File: src/rtl/mips_pkg.sv
// mips_pkg: shared opcodes, instruction field slices and fetch state encoding
package mips_pkg;
  localparam logic [5:0] OP_JAL = 6'b010011;
  localparam logic [5:0] OP_DISP = 6'b111111;
  localparam logic [4:0] RA_FIELD = 5'b11111;
  localparam logic [31:0] EXIT_WORD = {OP_DISP, 26'h3FF_FFFF};
  localparam int OP_HI = 31;
  localparam int OP_LO = 26;
  localparam int RS_HI = 25;
  localparam int RS_LO = 21;
  localparam int IMM_HI = 10;
  localparam int IMM_LO = 0;
  typedef enum logic {ST_RUN, ST_HALT} state_t;
  function automatic logic is_exit(input logic [31:0] w);
    return w == EXIT_WORD;
  endfunction
endpackage

File: src/rtl/return_addr_stack.sv
// return_addr_stack: circular return-address stack, oldest entry overwritten when full
module return_addr_stack #(
  parameter int DEPTH = 4,
  parameter int W = 32
) (
  input  logic         clk,
  input  logic         rst,
  input  logic         push,
  input  logic         pop,
  input  logic [W-1:0] din,
  output logic [W-1:0] dout,
  output logic         empty,
  output logic         full,
  output logic         overflow_pulse
);
  localparam int PW = DEPTH > 1 ? $clog2(DEPTH) : 1;
  localparam int CW = $clog2(DEPTH + 1);
  logic [W-1:0] mem [DEPTH];
  logic [PW-1:0] ptr;
  logic [CW-1:0] cnt;
  assign empty = cnt == '0;
  assign full = cnt == CW'(DEPTH);
  assign dout = mem[ptr - PW'(1)];
  assign overflow_pulse = push & full;
  always_ff @(posedge clk)
    if (push) mem[ptr] <= din;
  always_ff @(posedge clk) begin
    if (rst) begin
      ptr <= '0;
      cnt <= '0;
    end else if (push) begin
      ptr <= ptr + PW'(1);
      cnt <= full ? cnt : cnt + CW'(1);
    end else if (pop && !empty) begin
      ptr <= ptr - PW'(1);
      cnt <= cnt - CW'(1);
    end
  end
endmodule

File: src/rtl/fetch_unit.sv
// fetch_unit: PC owner resolving JAL/JR/EXIT at fetch with a RAS, honouring stalls and redirects
module fetch_unit
  import mips_pkg::*;
#(
  parameter int ADDR_W = 32,
  parameter int RESET_PC = 0,
  parameter int IMEM_WORDS = 11,
  parameter int RAS_DEPTH = 4
) (
  input  logic              clk,
  input  logic              rst,
  output logic [ADDR_W-1:0] addr,
  input  logic [31:0]       instr_in,
  input  logic              stall,
  input  logic              redirect,
  input  logic [ADDR_W-1:0] redirect_pc,
  output logic [31:0]       instr_out,
  output logic [ADDR_W-1:0] instr_pc,
  output logic              instr_valid,
  output logic [ADDR_W-1:0] link_addr,
  output logic              halted,
  output logic              fault,
  output logic              ras_overflow
);
  state_t st, st_n;
  logic [ADDR_W-1:0] pc, pc_n, pc_inc, ras_dout;
  logic push, pop, fwd, valid_n, fault_n, op_j, is_jr;
  logic ras_empty, ras_full, ovf_pulse;
  assign addr = pc;
  assign halted = st == ST_HALT;
  assign pc_inc = pc + ADDR_W'(1);
  assign op_j = instr_in[OP_HI:OP_LO] == OP_JAL;
  assign is_jr = op_j && instr_in[RS_HI:RS_LO] == RA_FIELD;
  return_addr_stack #(.DEPTH(RAS_DEPTH), .W(ADDR_W)) u_ras (
    .clk(clk),
    .rst(rst),
    .push(push),
    .pop(pop),
    .din(pc_inc),
    .dout(ras_dout),
    .empty(ras_empty),
    .full(ras_full),
    .overflow_pulse(ovf_pulse)
  );
  always_comb begin
    st_n = st;
    pc_n = pc;
    valid_n = instr_valid;
    fault_n = fault;
    push = 1'b0;
    pop = 1'b0;
    fwd = 1'b0;
    if (st == ST_HALT) begin
      valid_n = 1'b0;
    end else if (redirect) begin
      pc_n = redirect_pc;
      valid_n = 1'b0;
    end else if (!stall) begin
      if (pc >= ADDR_W'(IMEM_WORDS) || (is_jr && ras_empty)) begin
        st_n = ST_HALT;
        fault_n = 1'b1;
        valid_n = 1'b0;
      end else if (is_exit(instr_in)) begin
        st_n = ST_HALT;
        valid_n = 1'b0;
      end else begin
        fwd = 1'b1;
        valid_n = 1'b1;
        pop = is_jr;
        push = op_j && !is_jr;
        pc_n = is_jr ? ras_dout : op_j ? ADDR_W'(instr_in[IMM_HI:IMM_LO]) : pc_inc;
      end
    end
  end
  always_ff @(posedge clk) begin
    if (rst) begin
      st <= ST_RUN;
      pc <= ADDR_W'(RESET_PC);
      instr_out <= '0;
      instr_pc <= '0;
      link_addr <= '0;
      instr_valid <= 1'b0;
      fault <= 1'b0;
      ras_overflow <= 1'b0;
    end else begin
      st <= st_n;
      pc <= pc_n;
      instr_valid <= valid_n;
      fault <= fault_n;
      ras_overflow <= ras_overflow | ovf_pulse;
      if (fwd) begin
        instr_out <= instr_in;
        instr_pc <= pc;
        link_addr <= pc_inc;
      end
    end
  end
  always_ff @(posedge clk)
    if (!rst) assert (!ovf_pulse || ras_full);
endmodule

File: config.mk
export PLATFORM = ihp-sg13g2
export DESIGN_NAME = fetch_unit
export DESIGN_NICKNAME = d
export VERILOG_FILES = /design/src/rtl/mips_pkg.sv /design/src/rtl/return_addr_stack.sv /design/src/rtl/fetch_unit.sv
export SDC_FILE = /design/constraint.sdc
export NUM_CORES = 1
export LEC_CHECK = 0
export ABC_CLOCK_PERIOD_IN_PS = 3390
export BUFFER_PORTS_ARGS = -buffer_cell sg13g2_buf_2
export CAP_MARGIN = 20
export CELL_PAD_IN_SITES_DETAIL_PLACEMENT = 0
export CELL_PAD_IN_SITES_GLOBAL_PLACEMENT = 1
export CORE_UTILIZATION = 40
export CTS_BUF_LIST = sg13g2_buf_8
export CTS_CLUSTER_SIZE = 5
export DETAILED_ROUTE_END_ITERATION = 7
export PLACE_DENSITY = 0.72
export SETUP_SLACK_MARGIN = 0.2
export SLEW_MARGIN = 20
export SYNTH_ARGS = -nofsm -noshare
export SYNTH_HDL_FRONTEND = slang
export SYNTH_SLANG_ARGS = --single-unit
File: constraint.sdc
create_clock -name clk -period 3.39 [get_ports clk]
set_input_delay 0.5085 -clock clk [delete_from_list [all_inputs] [get_ports clk]]
set_output_delay 0.5085 -clock clk [all_outputs]
set_load 0.01 [all_outputs]
# Word level (Yosys, flattened, before mapping)
# Memory sizes are Yosys's and may differ from the RTL's.
# Cells that the tools add are included.
# classes
n_addsub	5
n_lt_le_gt_ge	1
n_eq_ne	8
n_mux	33
n_bitwise	5
reduce_logical	13
# op_table
cell	n
2-to-1 mux 32 bit	6
adder 32 x 1 -> 32 bit (second input constant)	1
equality test 32 bit (second input constant)	1
>= comparator 32 x 4 -> 1 bit (second input constant)	1
2-to-1 mux 1 bit	22
2-to-1 mux 3 bit	3
AND reduction 4 bit	2
equality test 6 x 5 -> 1 bit (second input constant)	1
inequality test 2 bit (second input constant)	3
equality test 5 bit (second input constant)	1
logical AND 1 bit	4
2-to-1 mux 2 bit	2
adder 3 x 1 -> 3 bit (second input constant)	1
equality test 3 bit (second input constant)	1
logical NOT 3 bit	1
NOT 1 bit	3
OR reduction 3 bit	1
subtractor 3 x 1 -> 3 bit (second input constant)	1
adder 2 x 1 -> 2 bit (second input constant)	1
logical NOT 1 bit	2
inequality test 2 x 1 -> 1 bit (second input constant)	1
AND reduction 2 bit	1
nonzero test 2 bit	1
subtractor 2 x 1 -> 2 bit (second input constant)	1
other kinds (3)	3
# totals
ff_bits	137
ram_bits	128
in_bits	68
output_inout_bits	132
wordCells	76
n_memories	1
# memory_table
name	depth	word_bits	rd	rd_clocked_by_memory_dff	wr	line	rtl
u_ras.mem	4	32	1	0	1	return_addr_stack.sv:18	logic [W-1:0] mem [DEPTH];

# Logic depth before layout (Yosys ltp)
# Gate-level depths: netlist of the first run.
# depth
word_depth	11
ltp_mapped	12
depth_no_buf	7

# By module
# A second synthesis of the first run with hierarchy kept.
# unflattened
hier_cells	1138
hier_area_um2	23842.8
# modules_own_cells
mod	n_inst	cells_each	area_each_um2	seq_area_each_um2
fetch_unit	1	782	13036.3	6466.5
return_addr_stack	1	356	10806.5	6515.5

# Worst setup path after synthesis of the first run
# Ideal clock, no wire load.
# synth_timing
path_kind	input-to-reg
from	input port instr_in[31]
to	memory u_ras.mem[2][0]
setup_time_ns	0.122
t_arrival_ns	1.470
required_time_ns	3.268
setup_slack_ns	1.798
cell_stages	7
path_buffers	1
cell_sequence	or3_1 nor2_2 and2_1 and4_1 and3_1 buf_4 mux2_1
# synth_between
elab_chain_len	11
elab_cells_between_ends	14
classes_between	eq/ne: 2; mux: 7; reduce/logical: 5
# synth_rtl
element	line	rtl
from (decl)	fetch_unit.sv:13	input logic [31:0] instr_in,
equality test 6 x 5 -> 1 bit	fetch_unit.sv:32	assign op_j = instr_in[OP_HI:OP_LO] == OP_JAL;
logical AND 1 bit	fetch_unit.sv:33	assign is_jr = op_j && instr_in[RS_HI:RS_LO] == RA_FIELD;
logical NOT 1 bit	fetch_unit.sv:70	push = op_j && !is_jr;
logical AND 1 bit	fetch_unit.sv:70	
2-to-1 mux 1 bit	fetch_unit.sv:63	end else if (is_exit(instr_in)) begin
2-to-1 mux 1 bit (*)	fetch_unit.sv:59	if (pc >= ADDR_W'(IMEM_WORDS) || (is_jr && ras_empty)) begin
2-to-1 mux 1 bit (*)	fetch_unit.sv:58	end else if (!stall) begin
2-to-1 mux 1 bit (*)	fetch_unit.sv:55	end else if (redirect) begin
2-to-1 mux 1 bit (*)	fetch_unit.sv:53	if (st == ST_HALT) begin
2-to-1 mux 1 bit (*)	return_addr_stack.sv:26	if (push) mem[ptr] <= din;
2-to-1 mux 1 bit (implied by the code) (*)	return_addr_stack.sv:26	
to (decl)	return_addr_stack.sv:18	
# Every way passes the cells marked *; elsewhere a longest branch is shown, timed or not.

# Worst setup path in the final report of the first run
# layout_timing
from	register pc[29] (netlist: addr[29])
to	register instr_out[21]
# layout_between
elab_chain_len	6
# layout_rtl
element	line	rtl
from (decl)	fetch_unit.sv:26	logic [ADDR_W-1:0] pc, pc_n, pc_inc, ras_dout;
from (signal assigned)	fetch_unit.sv:78	pc <= ADDR_W'(RESET_PC);
from (signal assigned)	fetch_unit.sv:87	pc <= pc_n;
>= comparator 32 x 4 -> 1 bit	fetch_unit.sv:59	
logical OR 1 bit	fetch_unit.sv:59	
2-to-1 mux 1 bit	fetch_unit.sv:59	
2-to-1 mux 1 bit	fetch_unit.sv:58	
2-to-1 mux 1 bit	fetch_unit.sv:55	
2-to-1 mux 1 bit	fetch_unit.sv:53	
to (signal assigned)	fetch_unit.sv:92	instr_out <= instr_in;
to (decl)	fetch_unit.sv:17	output logic [31:0] instr_out,
# No other way between the ends.
# A chain may end at the register's enable or synchronous reset.

==> results_dict.tcl, run 1 <==
set metrics [dict create \
    antenna_found_initial 0 \
    postCtsHoldBufs 0 \
    start_util_pct 40.5 \
    grt_usage_pct 7.70 \
    grt_pass1_wl_um 64500 \
    area_delta_synth_final_pct 21.8 \
    synth_most_common_cell "dfrbpq_1" \
    min_from "link_addr[25]$_SDFFE_PP0P_" \
    r2r_start "addr[29]$_SDFFE_PP0P_" \
    period_share_pct 67.1 \
    drtPass1Iterations 4 \
    cts_buffers 62 \
    antennaDiodeCount 0 \
    fp.dieArea_sq_um 71800 \
    r2r_end "instr_out[21]$_SDFFE_PP0P_" \
    maxSlewHeadroom_pct 81.0 \
    crit_required_ns 3.56 \
    rsz0062_at_grt "false" \
    overflow 0 \
    finalSetupViolCount 0 \
    synth_top_area_cell "dfrbpq_1" \
    die_h_um 268 \
    finalPower_uw 6840 \
    viasPerCell 5.36 \
    seq_area_frac_synth_pct 59.8 \
    slew_violations 0 \
    grt_max_degree 9 \
    final-hold-violation-count 0 \
    holdPathEnd "link_addr[25]$_SDFFE_PP0P_" \
    wl_metal2_um 21200 \
    synth_commonest_cells "dfrbpq_1, nand2_1, and2_1, nor2b_1, a21oi_1" \
    hold_class "flop to flop" \
    wire_per_inst_um 26.7 \
    rr_worst_depth 11 \
    vias 8528 \
    power_density_nw_per_um2 259 \
    r2r_setup_slack_ns 1.12 \
    metal3_length_um 20900 \
    root_buffer "buf_8" \
    syn_area_per_cell_sq_um 20.5 \
    fp.dieW_um 268 \
    criticalPathCategory "flop to flop" \
    crit_fanout 8 \
    post_cts_resized 0 \
    cp_data_arrival_time_ns 2.44 \
    finalCriticalPeriod_ns 2.27 \
    synth_flop_cell "dfrbpq_1" \
    yosys-top-cells-area "dfrbpq_1, mux4_1, and2_1" \
    rows 61 \
    critPathCaptureType "flop" \
    status "completed" \
    tightestPinTransition_ns 0.476 \
    maxCapViolations 0 \
    coreArea_sq_um 53600 \
    drc 0 \
    well_tap_count 0 \
    finalSetupTns_ns 0 \
    clock.fmax_mhz 440 \
    io_buffers 199 \
    yosys.cell_types.count 38 \
    skew_ns 0.0148 \
    place_congestion 0.532 \
    wl_metal4_um 374 \
    htreeDepth 3 \
    drv_fanout 0 \
    grt_pass1_vias 9167 \
    drive_gt1_share_pct 17.9 \
    syn_area_sq_um 21700 \
    drt_iter0_markers 293 \
    cts_tree "done" \
    worstSkewPairLatency_ns 0.30 \
    layout.nets 1658 \
    peakVddDrop_mv 3.20 \
    yosys.area.top_type_share_pct 59.8 \
    p_leak_uw 1.82 \
    max-clock-path-buffers 3 \
    antenna_left 0 \
    postCtsSetupRepairBufs 0 \
    synth-seq-cells 265 \
    yosys_warnings 1 \
    syn_inst 1056 \
    clk_transition_reported_paths_ns 0.03 \
    num_io_pins 200 \
    hold_path_depth 1 \
    dpl.hpwl_um 33300 \
    routed_wl_um 42400 \
    critPathLaunchType "flop" \
    fill_cells 3067 \
    cts_num_sinks 265 \
]
[per-layer routing]
layer	vias to the layer above	track usage (%)	share of wire [%]
Metal1	4631	-	-
Metal2	3817	17.4	50
Metal3	78	13.7	49
Metal4	2	0.0300	0.88
Metal5	-	0	0.028
[state kept, by name, summed over array words and instances (netlist names)]
name	cells
u_ras.cnt	3
link_addr	32
halted	1
u_ras.mem	128
ras_overflow	1
instr_out	32
fault	1
addr	32
instr_valid	1
instr_pc	32
u_ras.ptr	2
[worst max-delay path by stage]
stage	from	endpoint	slack, ns	depth (start not counted)
2_1_floorplan	instr_in[31]	u_ras.mem[2][0]$_DFFE_PP_	1.80	7
3_3_place_gp	instr_in[30]	u_ras.mem[3][14]$_DFFE_PP_	1.00	9
3_5_place_dp	instr_in[30]	u_ras.mem[0][26]$_DFFE_PP_	0.97	9
4_1_cts	addr[29]$_SDFFE_PP0P_	instr_out[21]$_SDFFE_PP0P_	1.13	11
5_1_grt	addr[29]$_SDFFE_PP0P_	instr_out[13]$_SDFFE_PP0P_	0.88	11
6_report	addr[29]$_SDFFE_PP0P_	instr_out[21]$_SDFFE_PP0P_	1.12	11
[layout by cell type, fill, tap and decap left out, types with 39 or more instances in the layout]
master,n
a21oi_1,84
nand2_1,103
buf_1,92
buf_2,200
tiehi,265
buf_8,65
nor2_1,46
o21ai_1,39
dfrbpq_1,265
and2_1,92
nor2b_1,88
[worst max-delay path, cell delays in order (launching register included)]
cell and delay [ns]:
dfrbpq_1 0.24, nor4_1 0.20, nand3_1 0.28, a21oi_2 0.24, nand3_1 0.17, nor2b_2 0.09
buf_1 0.19, buf_1 0.19, buf_1 0.18, buf_1 0.20, nand2_1 0.09, a21oi_1 0.07
[area by class of cell]
cell class	instances	area (sq um)	share of cell area (%)
sequential	265	13000	49.1
multi-input combinational	681	7380	27.9
timing repair buffer	292	2480	9.39
tie	265	1920	7.28
clock buffer	65	1530	5.80
inverter	23	125	0.474
[metrics by stage]
stage	hold WS [ns]	utilization, %	std cells	worst slack (ns)	area [sq um]
after global routing	0.276	49.3	1591	0.884	26400
final	0.267	49.3	1591	1.12	26400
after detailed placement	0.264	46.5	1526	0.969	24900
after floorplan	0.254	-	1320	1.80	23600
after CTS	0.272	49.3	1591	1.13	26400
after global placement	0.263	46.5	1526	1.00	24900
[power by group]
group | internal [uW] | switching [uW]
registers | 4270 | 30.0
logic | 92.2 | 162
clock network | 1400 | 874
[cells by family (layout without fill, tap and decap cells)]
| kind of cell | Yosys count | count (layout) | share of synthesized area [%] |
|---|---|---|---|
| compound gates | 157 | 157 | 7.17 |
| xor+xnor | 19 | 19 | 1.27 |
| buf+inv | 109 | 380 | 6.15 |
| flops | 265 | 265 | 59.8 |
| mux | 40 | 40 | 6.29 |
| other cells | 1 | 265 | 0.0334 |
| simple gates | 465 | 465 | 19.3 |
(Power assumes the default switching activity.)
==> run 2, diff against run 1 <==
ABC_AREA = 1   (was unset)
ABC_CLOCK_PERIOD_IN_PS = 2100   (was 3390)
PLACE_DENSITY = 0.73   (was 0.72)
clock period = 2.1 ns   (was 3.39 ns; I/O delays follow)
==> run 2 against run 1 <==
Compared with the run above: first-iteration DRC count rose by 57%; area after synthesis fell by 2.7%; setup slack got worse by 0.92 ns; combinational power rose by 77%; final cell count rose by 11%; synthesized cell count rose by 8.5%; clock skew fell by 0.0020 ns; clock power rose by 62%; register-to-register slack got worse by 0.92 ns; global-route usage rose by 0.83 points; non-clock buffer count rose by 78; sequential power rose by 61%.
==> results_dict.tcl, run 2 <==
set metrics [dict create \
    grt_pass1_wl_um 68700 \
    maxCapViolations 0 \
    largest_reg_flops 128 \
    drv_fanout 0 \
    rows 60 \
    grt_usage_pct 8.54 \
    wire_per_inst_um 26.8 \
    cp_cell_sequence "inv_2 > nor3_2 > nand4_1 > buf_2 > nor3_2 > nand4_1 > nor3_2 > nand4_1 > buf_2 > nor2_2 > buf_1 > inv_2 > nand2_2 > nand3_1 > nand2_1 > nand3_1 > a21oi_1" \
    place_inst 1664 \
    well_tap_count 0 \
    drc 0 \
    clock.fmax_mhz 526 \
    vias 9463 \
    metal3_length_um 22100 \
    htreeDepth 3 \
    seq_area_frac_synth_pct 61.5 \
    num_io_pins 200 \
    wl_metal4_um 1080 \
    cts_num_sinks 265 \
    critPathLaunchType "flop" \
    final_common_cell "tiehi" \
    final-hold-violation-count 0 \
    antenna_found_initial 0 \
    postLayoutCellArea_sq_um 27100 \
    critPathCaptureType "flop" \
    p_leak_uw 1.69 \
    yosys.area.top_type_share_pct 61.5 \
    layout_common_cells "tiehi, dfrbpq_1, buf_2" \
    criticalPathCategory "flop to flop" \
    viasPerCell 5.38 \
    highest_layer "Metal4" \
    dpl.hpwl_um 37200 \
    yosys_warnings 1 \
    crit_fanout 6 \
    rsz0062_at_grt "true" \
    finalCriticalPeriod_ns 1.90 \
    antenna_left 0 \
    clk_transition_reported_paths_ns 0.03 \
    synth_commonest_cells "dfrbpq_1, nor2b_1, a21oi_1, o21ai_1, inv_1" \
    tightestPinTransition_ns 0.366 \
    slew_violations 0 \
    routed_wl_um 47200 \
    crit_slowest_cell "dfrbpq_2" \
    yosys-top-cells-area "dfrbpq_1, nor2b_1, a21oi_1" \
    hold_class "input pin to flop" \
    worstSkewPairLatency_ns 0.30 \
    syn_area_per_cell_sq_um 18.4 \
    grt_max_degree 9 \
    drive_gt1_share_pct 19.3 \
    max-clock-path-buffers 3 \
    grt_pass1_vias 9691 \
    syn_inst 1146 \
    peakVddDrop_mv 7.68 \
    skew_ns 0.0128 \
    fp.dieArea_sq_um 70100 \
    drt_iter0_markers 460 \
    dpl_cell_area_sq_um 25200 \
    max_stage_delay_ns 0.20 \
    drtPass1Iterations 4 \
    overflow 0 \
    die_h_um 265 \
    wl_metal2_um 23900 \
    critPathTopFamily "simple AND/OR/NAND/NOR gates" \
    coreArea_sq_um 52000 \
    fin_cells 1759 \
    antennaDiodeCount 0 \
    synth_top_area_cell "dfrbpq_1" \
    status "completed" \
    postCtsHoldBufs 0 \
    layout.nets 1826 \
    cts_buffers 62 \
    synth-seq-cells 265 \
    power_density_nw_per_um2 409 \
    fp.dieW_um 265 \
    area_delta_synth_final_pct 28.3 \
    finalSetupViolCount 0 \
    synth_most_common_cell "dfrbpq_1" \
    cts_tree "done" \
    period_share_pct 90.6 \
    io_buffers 199 \
    yosys.cell_types.count 35 \
    synth_flop_cell "dfrbpq_1" \
    syn_area_sq_um 21100 \
    timing.critical_path.buf_inv 5 \
    maxSlewHeadroom_pct 85.4 \
    cp_data_arrival_time_ns 2.07 \
    crit_required_ns 2.27 \
    largest_register "u_ras.mem" \
    start_util_pct 40.6 \
    root_buffer "buf_8" \
    place_congestion 0.443 \
]
[run 2: kinds of logic after synthesis]
group	count (synthesis)	synth area share [%]
muxes	8	0.688
buffers and inverters	173	6.19
xor gates and xnor gates	5	0.344
other	1	0.0344
AOI/OAI and AO/OA	286	13.3
and+or+nand+nor	408	18.0
DFF	265	61.5
[run 2: repair_timing]
| item | CTS | global route |
|---|---|---|
| setup endpoints to repair | 231 | 178 |
| setup buffers | 9 | 21 |
| resized for setup | 12 | 26 |
| pin swaps | 5 | 16 |
[run 2: layout make-up]
type / instances / area [sq um]
clock buffers: 65 / 1530
fillers: 2983 / 25000
multi-input cells: 707 / 6900
repair buffers: 370 / 3240
inverters: 87 / 494
flip-flops and latches: 265 / 13000
tie cells: 265 / 1920
[run 2: worst paths after layout]
| kind | slack (ns) | startpoint | endpoint | cells past startpoint |
|---|---|---|---|---|
| max | 0.20 | addr[2]$_SDFFE_PP0P_ | addr[26]$_SDFFE_PP0P_ | 17 |
| max reg2reg | 0.20 | addr[2]$_SDFFE_PP0P_ | addr[26]$_SDFFE_PP0P_ | 17 |
| min reg2reg | 0.27 | u_ras.mem[1][17]$_DFFE_PP_ | u_ras.mem[1][17]$_DFFE_PP_ | 1 |
| min | 0.20 | instr_in[28] | instr_out[28]$_SDFFE_PP0P_ | 3 |
[run 2: routing by layer]
metal | vias to the layer above | track usage [%]
Metal5 | - | 0
Metal4 | 0 | 0.160
Metal3 | 166 | 14.5
Metal2 | 4211 | 20.0
Metal1 | 5086 | -
[run 2: through the flow]
step	util [%]	worst slack, ns	TNS, ns	total power [uW]	hold WS, ns
global route	52.0	0.0707	0	11400	0.182
detailed placement	48.4	-0.243	-5.92	7420	0.267
global placement	48.3	-0.124	-4.09	7420	0.264
finish	52.0	0.198	0	11100	0.201
CTS	51.6	0.201	0	11100	0.178
floorplan	-	0.229	0	7240	0.257
[run 2: where the power goes]
part	switching (uW)	total, uW	internal, uW
registers	38.8	6940	6900
logic	289	449	160
clock network	1430	3690	2260
[run 2: worst reg2reg max path, stage by stage (launching register included)]
cell and delay, ns:
dfrbpq_2 0.20, inv_2 0.05, nor3_2 0.11, nand4_1 0.11, buf_2 0.12, nor3_2 0.09
nand4_1 0.17, nor3_2 0.13, nand4_1 0.12, buf_2 0.13, nor2_2 0.12, buf_1 0.11
inv_2 0.04, nand2_2 0.03, nand3_1 0.07, nand2_1 0.05, nand3_1 0.07, a21oi_1 0.07
==> run 3, diff against run 2 <==
PLACE_DENSITY = unset   (was 0.73)
PLACE_DENSITY_LB_ADDON = 0.2   (was unset)
==> run 3 against run 2 <==
Compared with the run above: maximum frequency grew 2.4%; non-clock buffer count shrank 20; highest routed layer unchanged; register-to-register slack gained 0.04 ns; routed wire length grew 0.29%; core utilization shrank 0.49 points; critical path depth shrank 2; count of clock-buffer cells in the layout is the same; first-iteration DRC count grew 7.8%; largest power group unchanged; die area is the same.
==> results_dict.tcl, run 3 (same netlist as run 2, synthesis figures left out) <==
set metrics [dict create \
    dpl.hpwl_um 37500 \
    multi_input_area_sq_um 6910 \
    r2r_setup_slack_ns 0.24 \
    final_common_cell "tiehi" \
    hold_class "input pin to flop" \
    area_delta_synth_final_pct 27.1 \
    maxCapViolations 0 \
    fin_cells 1739 \
    holdPathEnd "instr_out[29]$_SDFFE_PP0P_" \
    wire_per_inst_um 27.2 \
    antenna_left 0 \
    postCtsHoldBufs 0 \
    grt_max_degree 9 \
    grt_pass1_wl_um 69000 \
    fp.dieArea_sq_um 70100 \
    finalSetupViolCount 0 \
    critPathCaptureType "flop" \
    hold_path_depth 3 \
    r2r_start "addr[2]$_SDFFE_PP0P_" \
    clock.fmax_mhz 539 \
    antennaDiodeCount 0 \
    routed_wl_um 47300 \
    die_h_um 265 \
    skew_ns 0.0114 \
    regArea_sq_um 13000 \
    drv_fanout 0 \
    maxSlewHeadroom_pct 88.0 \
    wl_metal4_um 966 \
    drc 0 \
    grt_usage_pct 8.60 \
    layout.nets 1806 \
    worstSkewPairLatency_ns 0.30 \
    fill_cells 3011 \
    peakVddDrop_mv 5.87 \
    coreArea_sq_um 52000 \
    postLayoutCellArea_sq_um 26800 \
    power_density_nw_per_um2 412 \
    start_util_pct 40.6 \
    io_buffers 199 \
    period_share_pct 88.4 \
    layout_common_cells "tiehi, dfrbpq_1, buf_2" \
    crit_fanout 6 \
    well_tap_count 0 \
    metal3_length_um 22200 \
    finalCriticalPeriod_ns 1.86 \
    rows 60 \
    cts_buffers 62 \
    max-clock-path-buffers 3 \
    rr_worst_depth 15 \
    largest_reg_flops 128 \
    final-hold-violation-count 0 \
    htreeDepth 3 \
    fp.dieW_um 265 \
    cts_num_sinks 265 \
    drive_gt1_share_pct 18.3 \
    rsz0062_at_grt "true" \
    viasPerCell 5.39 \
    r2r_end "addr[30]$_SDFFE_PP0P_" \
    cts_tree "done" \
    status "completed" \
    dpl_cell_area_sq_um 25100 \
    p_leak_uw 1.70 \
    place_congestion 0.452 \
    root_buffer "buf_8" \
    overflow 0 \
    crit_required_ns 2.27 \
    grt_pass1_vias 9587 \
    clk_transition_reported_paths_ns 0.03 \
    criticalPathCategory "flop to flop" \
    vias 9372 \
    setup_slack_ns 0.243 \
    wl_metal2_um 24100 \
    critPathLaunchType "flop" \
    slew_violations 0 \
    largest_register "u_ras.mem" \
    num_io_pins 200 \
    drt_iter0_markers 496 \
    drtPass1Iterations 4 \
    min_from "instr_in[29]" \
    cp_data_arrival_time_ns 2.03 \
    pre_cts_slack_ns -0.0984 \
    antenna_found_initial 0 \
    tightestPinTransition_ns 0.302 \
    place_inst 1662 \
]
-- run 3: changes by cell type in the layout (fill, tap and decap cells not counted), moves of 3 or more --
cell | before | now
buf_2 | 233 | 221
nand2_1 | 78 | 81
buf_8 | 72 | 67
nand2_2 | 7 | 4
-- run 3: worst max-delay path by stage --
stage	startpoint	endpoint	slack, ns	cells after the start
floorplan	addr[0]$_SDFFE_PP0P_	addr[29]$_SDFFE_PP0P_	0.23	17
global placement	instr_in[22]	addr[30]$_SDFFE_PP0P_	-0.10	13
detailed placement	instr_in[17]	addr[30]$_SDFFE_PP0P_	-0.1	13
CTS	addr[1]$_SDFFE_PP0P_	addr[29]$_SDFFE_PP0P_	0.21	15
global route	addr[3]$_SDFFE_PP0P_	addr[27]$_SDFFE_PP0P_	0.09	15
finish	addr[2]$_SDFFE_PP0P_	addr[30]$_SDFFE_PP0P_	0.24	15
-- run 3: worst max-delay path, stage by stage, from the launching register on --
cell,delay (ns)
dfrbpq_2,0.20
inv_2,0.06
nor3_2,0.12
nand4_1,0.16
nor3_2,0.14
nand4_1,0.17
nor3_2,0.11
nand4_1,0.11
buf_2,0.13
nor2_2,0.13
nand3_1,0.13
nand2_1,0.05
nand3_1,0.07
nand2_1,0.06
nand2b_2,0.05
a21oi_2,0.05
-- run 3: metal layers --
layer / vias up / part of all wire, % / global-route usage (%)
Metal5: - / 0 / 0
Metal4: 0 / 2.0 / 0
Metal3: 158 / 47 / 14.6
Metal2: 4170 / 51 / 20.3
Metal1: 5044 / - / -
-- run 3: layout make-up --
type / count / share of cell area, %
Clock buffer: 65 / 5.71
Inverter: 87 / 1.82
Multi-Input combinational cell: 707 / 25.7
Sequential cell: 265 / 48.4
Tie cell: 265 / 7.17
Timing Repair Buffer: 350 / 11.1
-- run 3: what timing repair did --
action | in CTS | in global routing
pin swaps | 3 | 8
setup buffers | 3 | 9
gates resized for setup | 9 | 13
setup endpoints to repair | 88 | 37
-- run 3: per-stage QoR --
stage | power [uW] | hold WS (ns) | setup TNS, ns | util (%)
3_3_place_gp | 7420 | 0.265 | -4.20 | 48.2
6_report | 11100 | 0.217 | 0 | 51.6
5_1_grt | 11400 | 0.178 | 0 | 51.6
4_1_cts | 11100 | 0.190 | 0 | 51.3
3_5_place_dp | 7420 | 0.267 | -3.79 | 48.2
2_1_floorplan | 7240 | 0.257 | 0 | -
-- run 3: where the power goes --
part	switching (uW)	internal, uW
Combinational	290	156
Clock	1400	2260
Sequential	41.7	6900
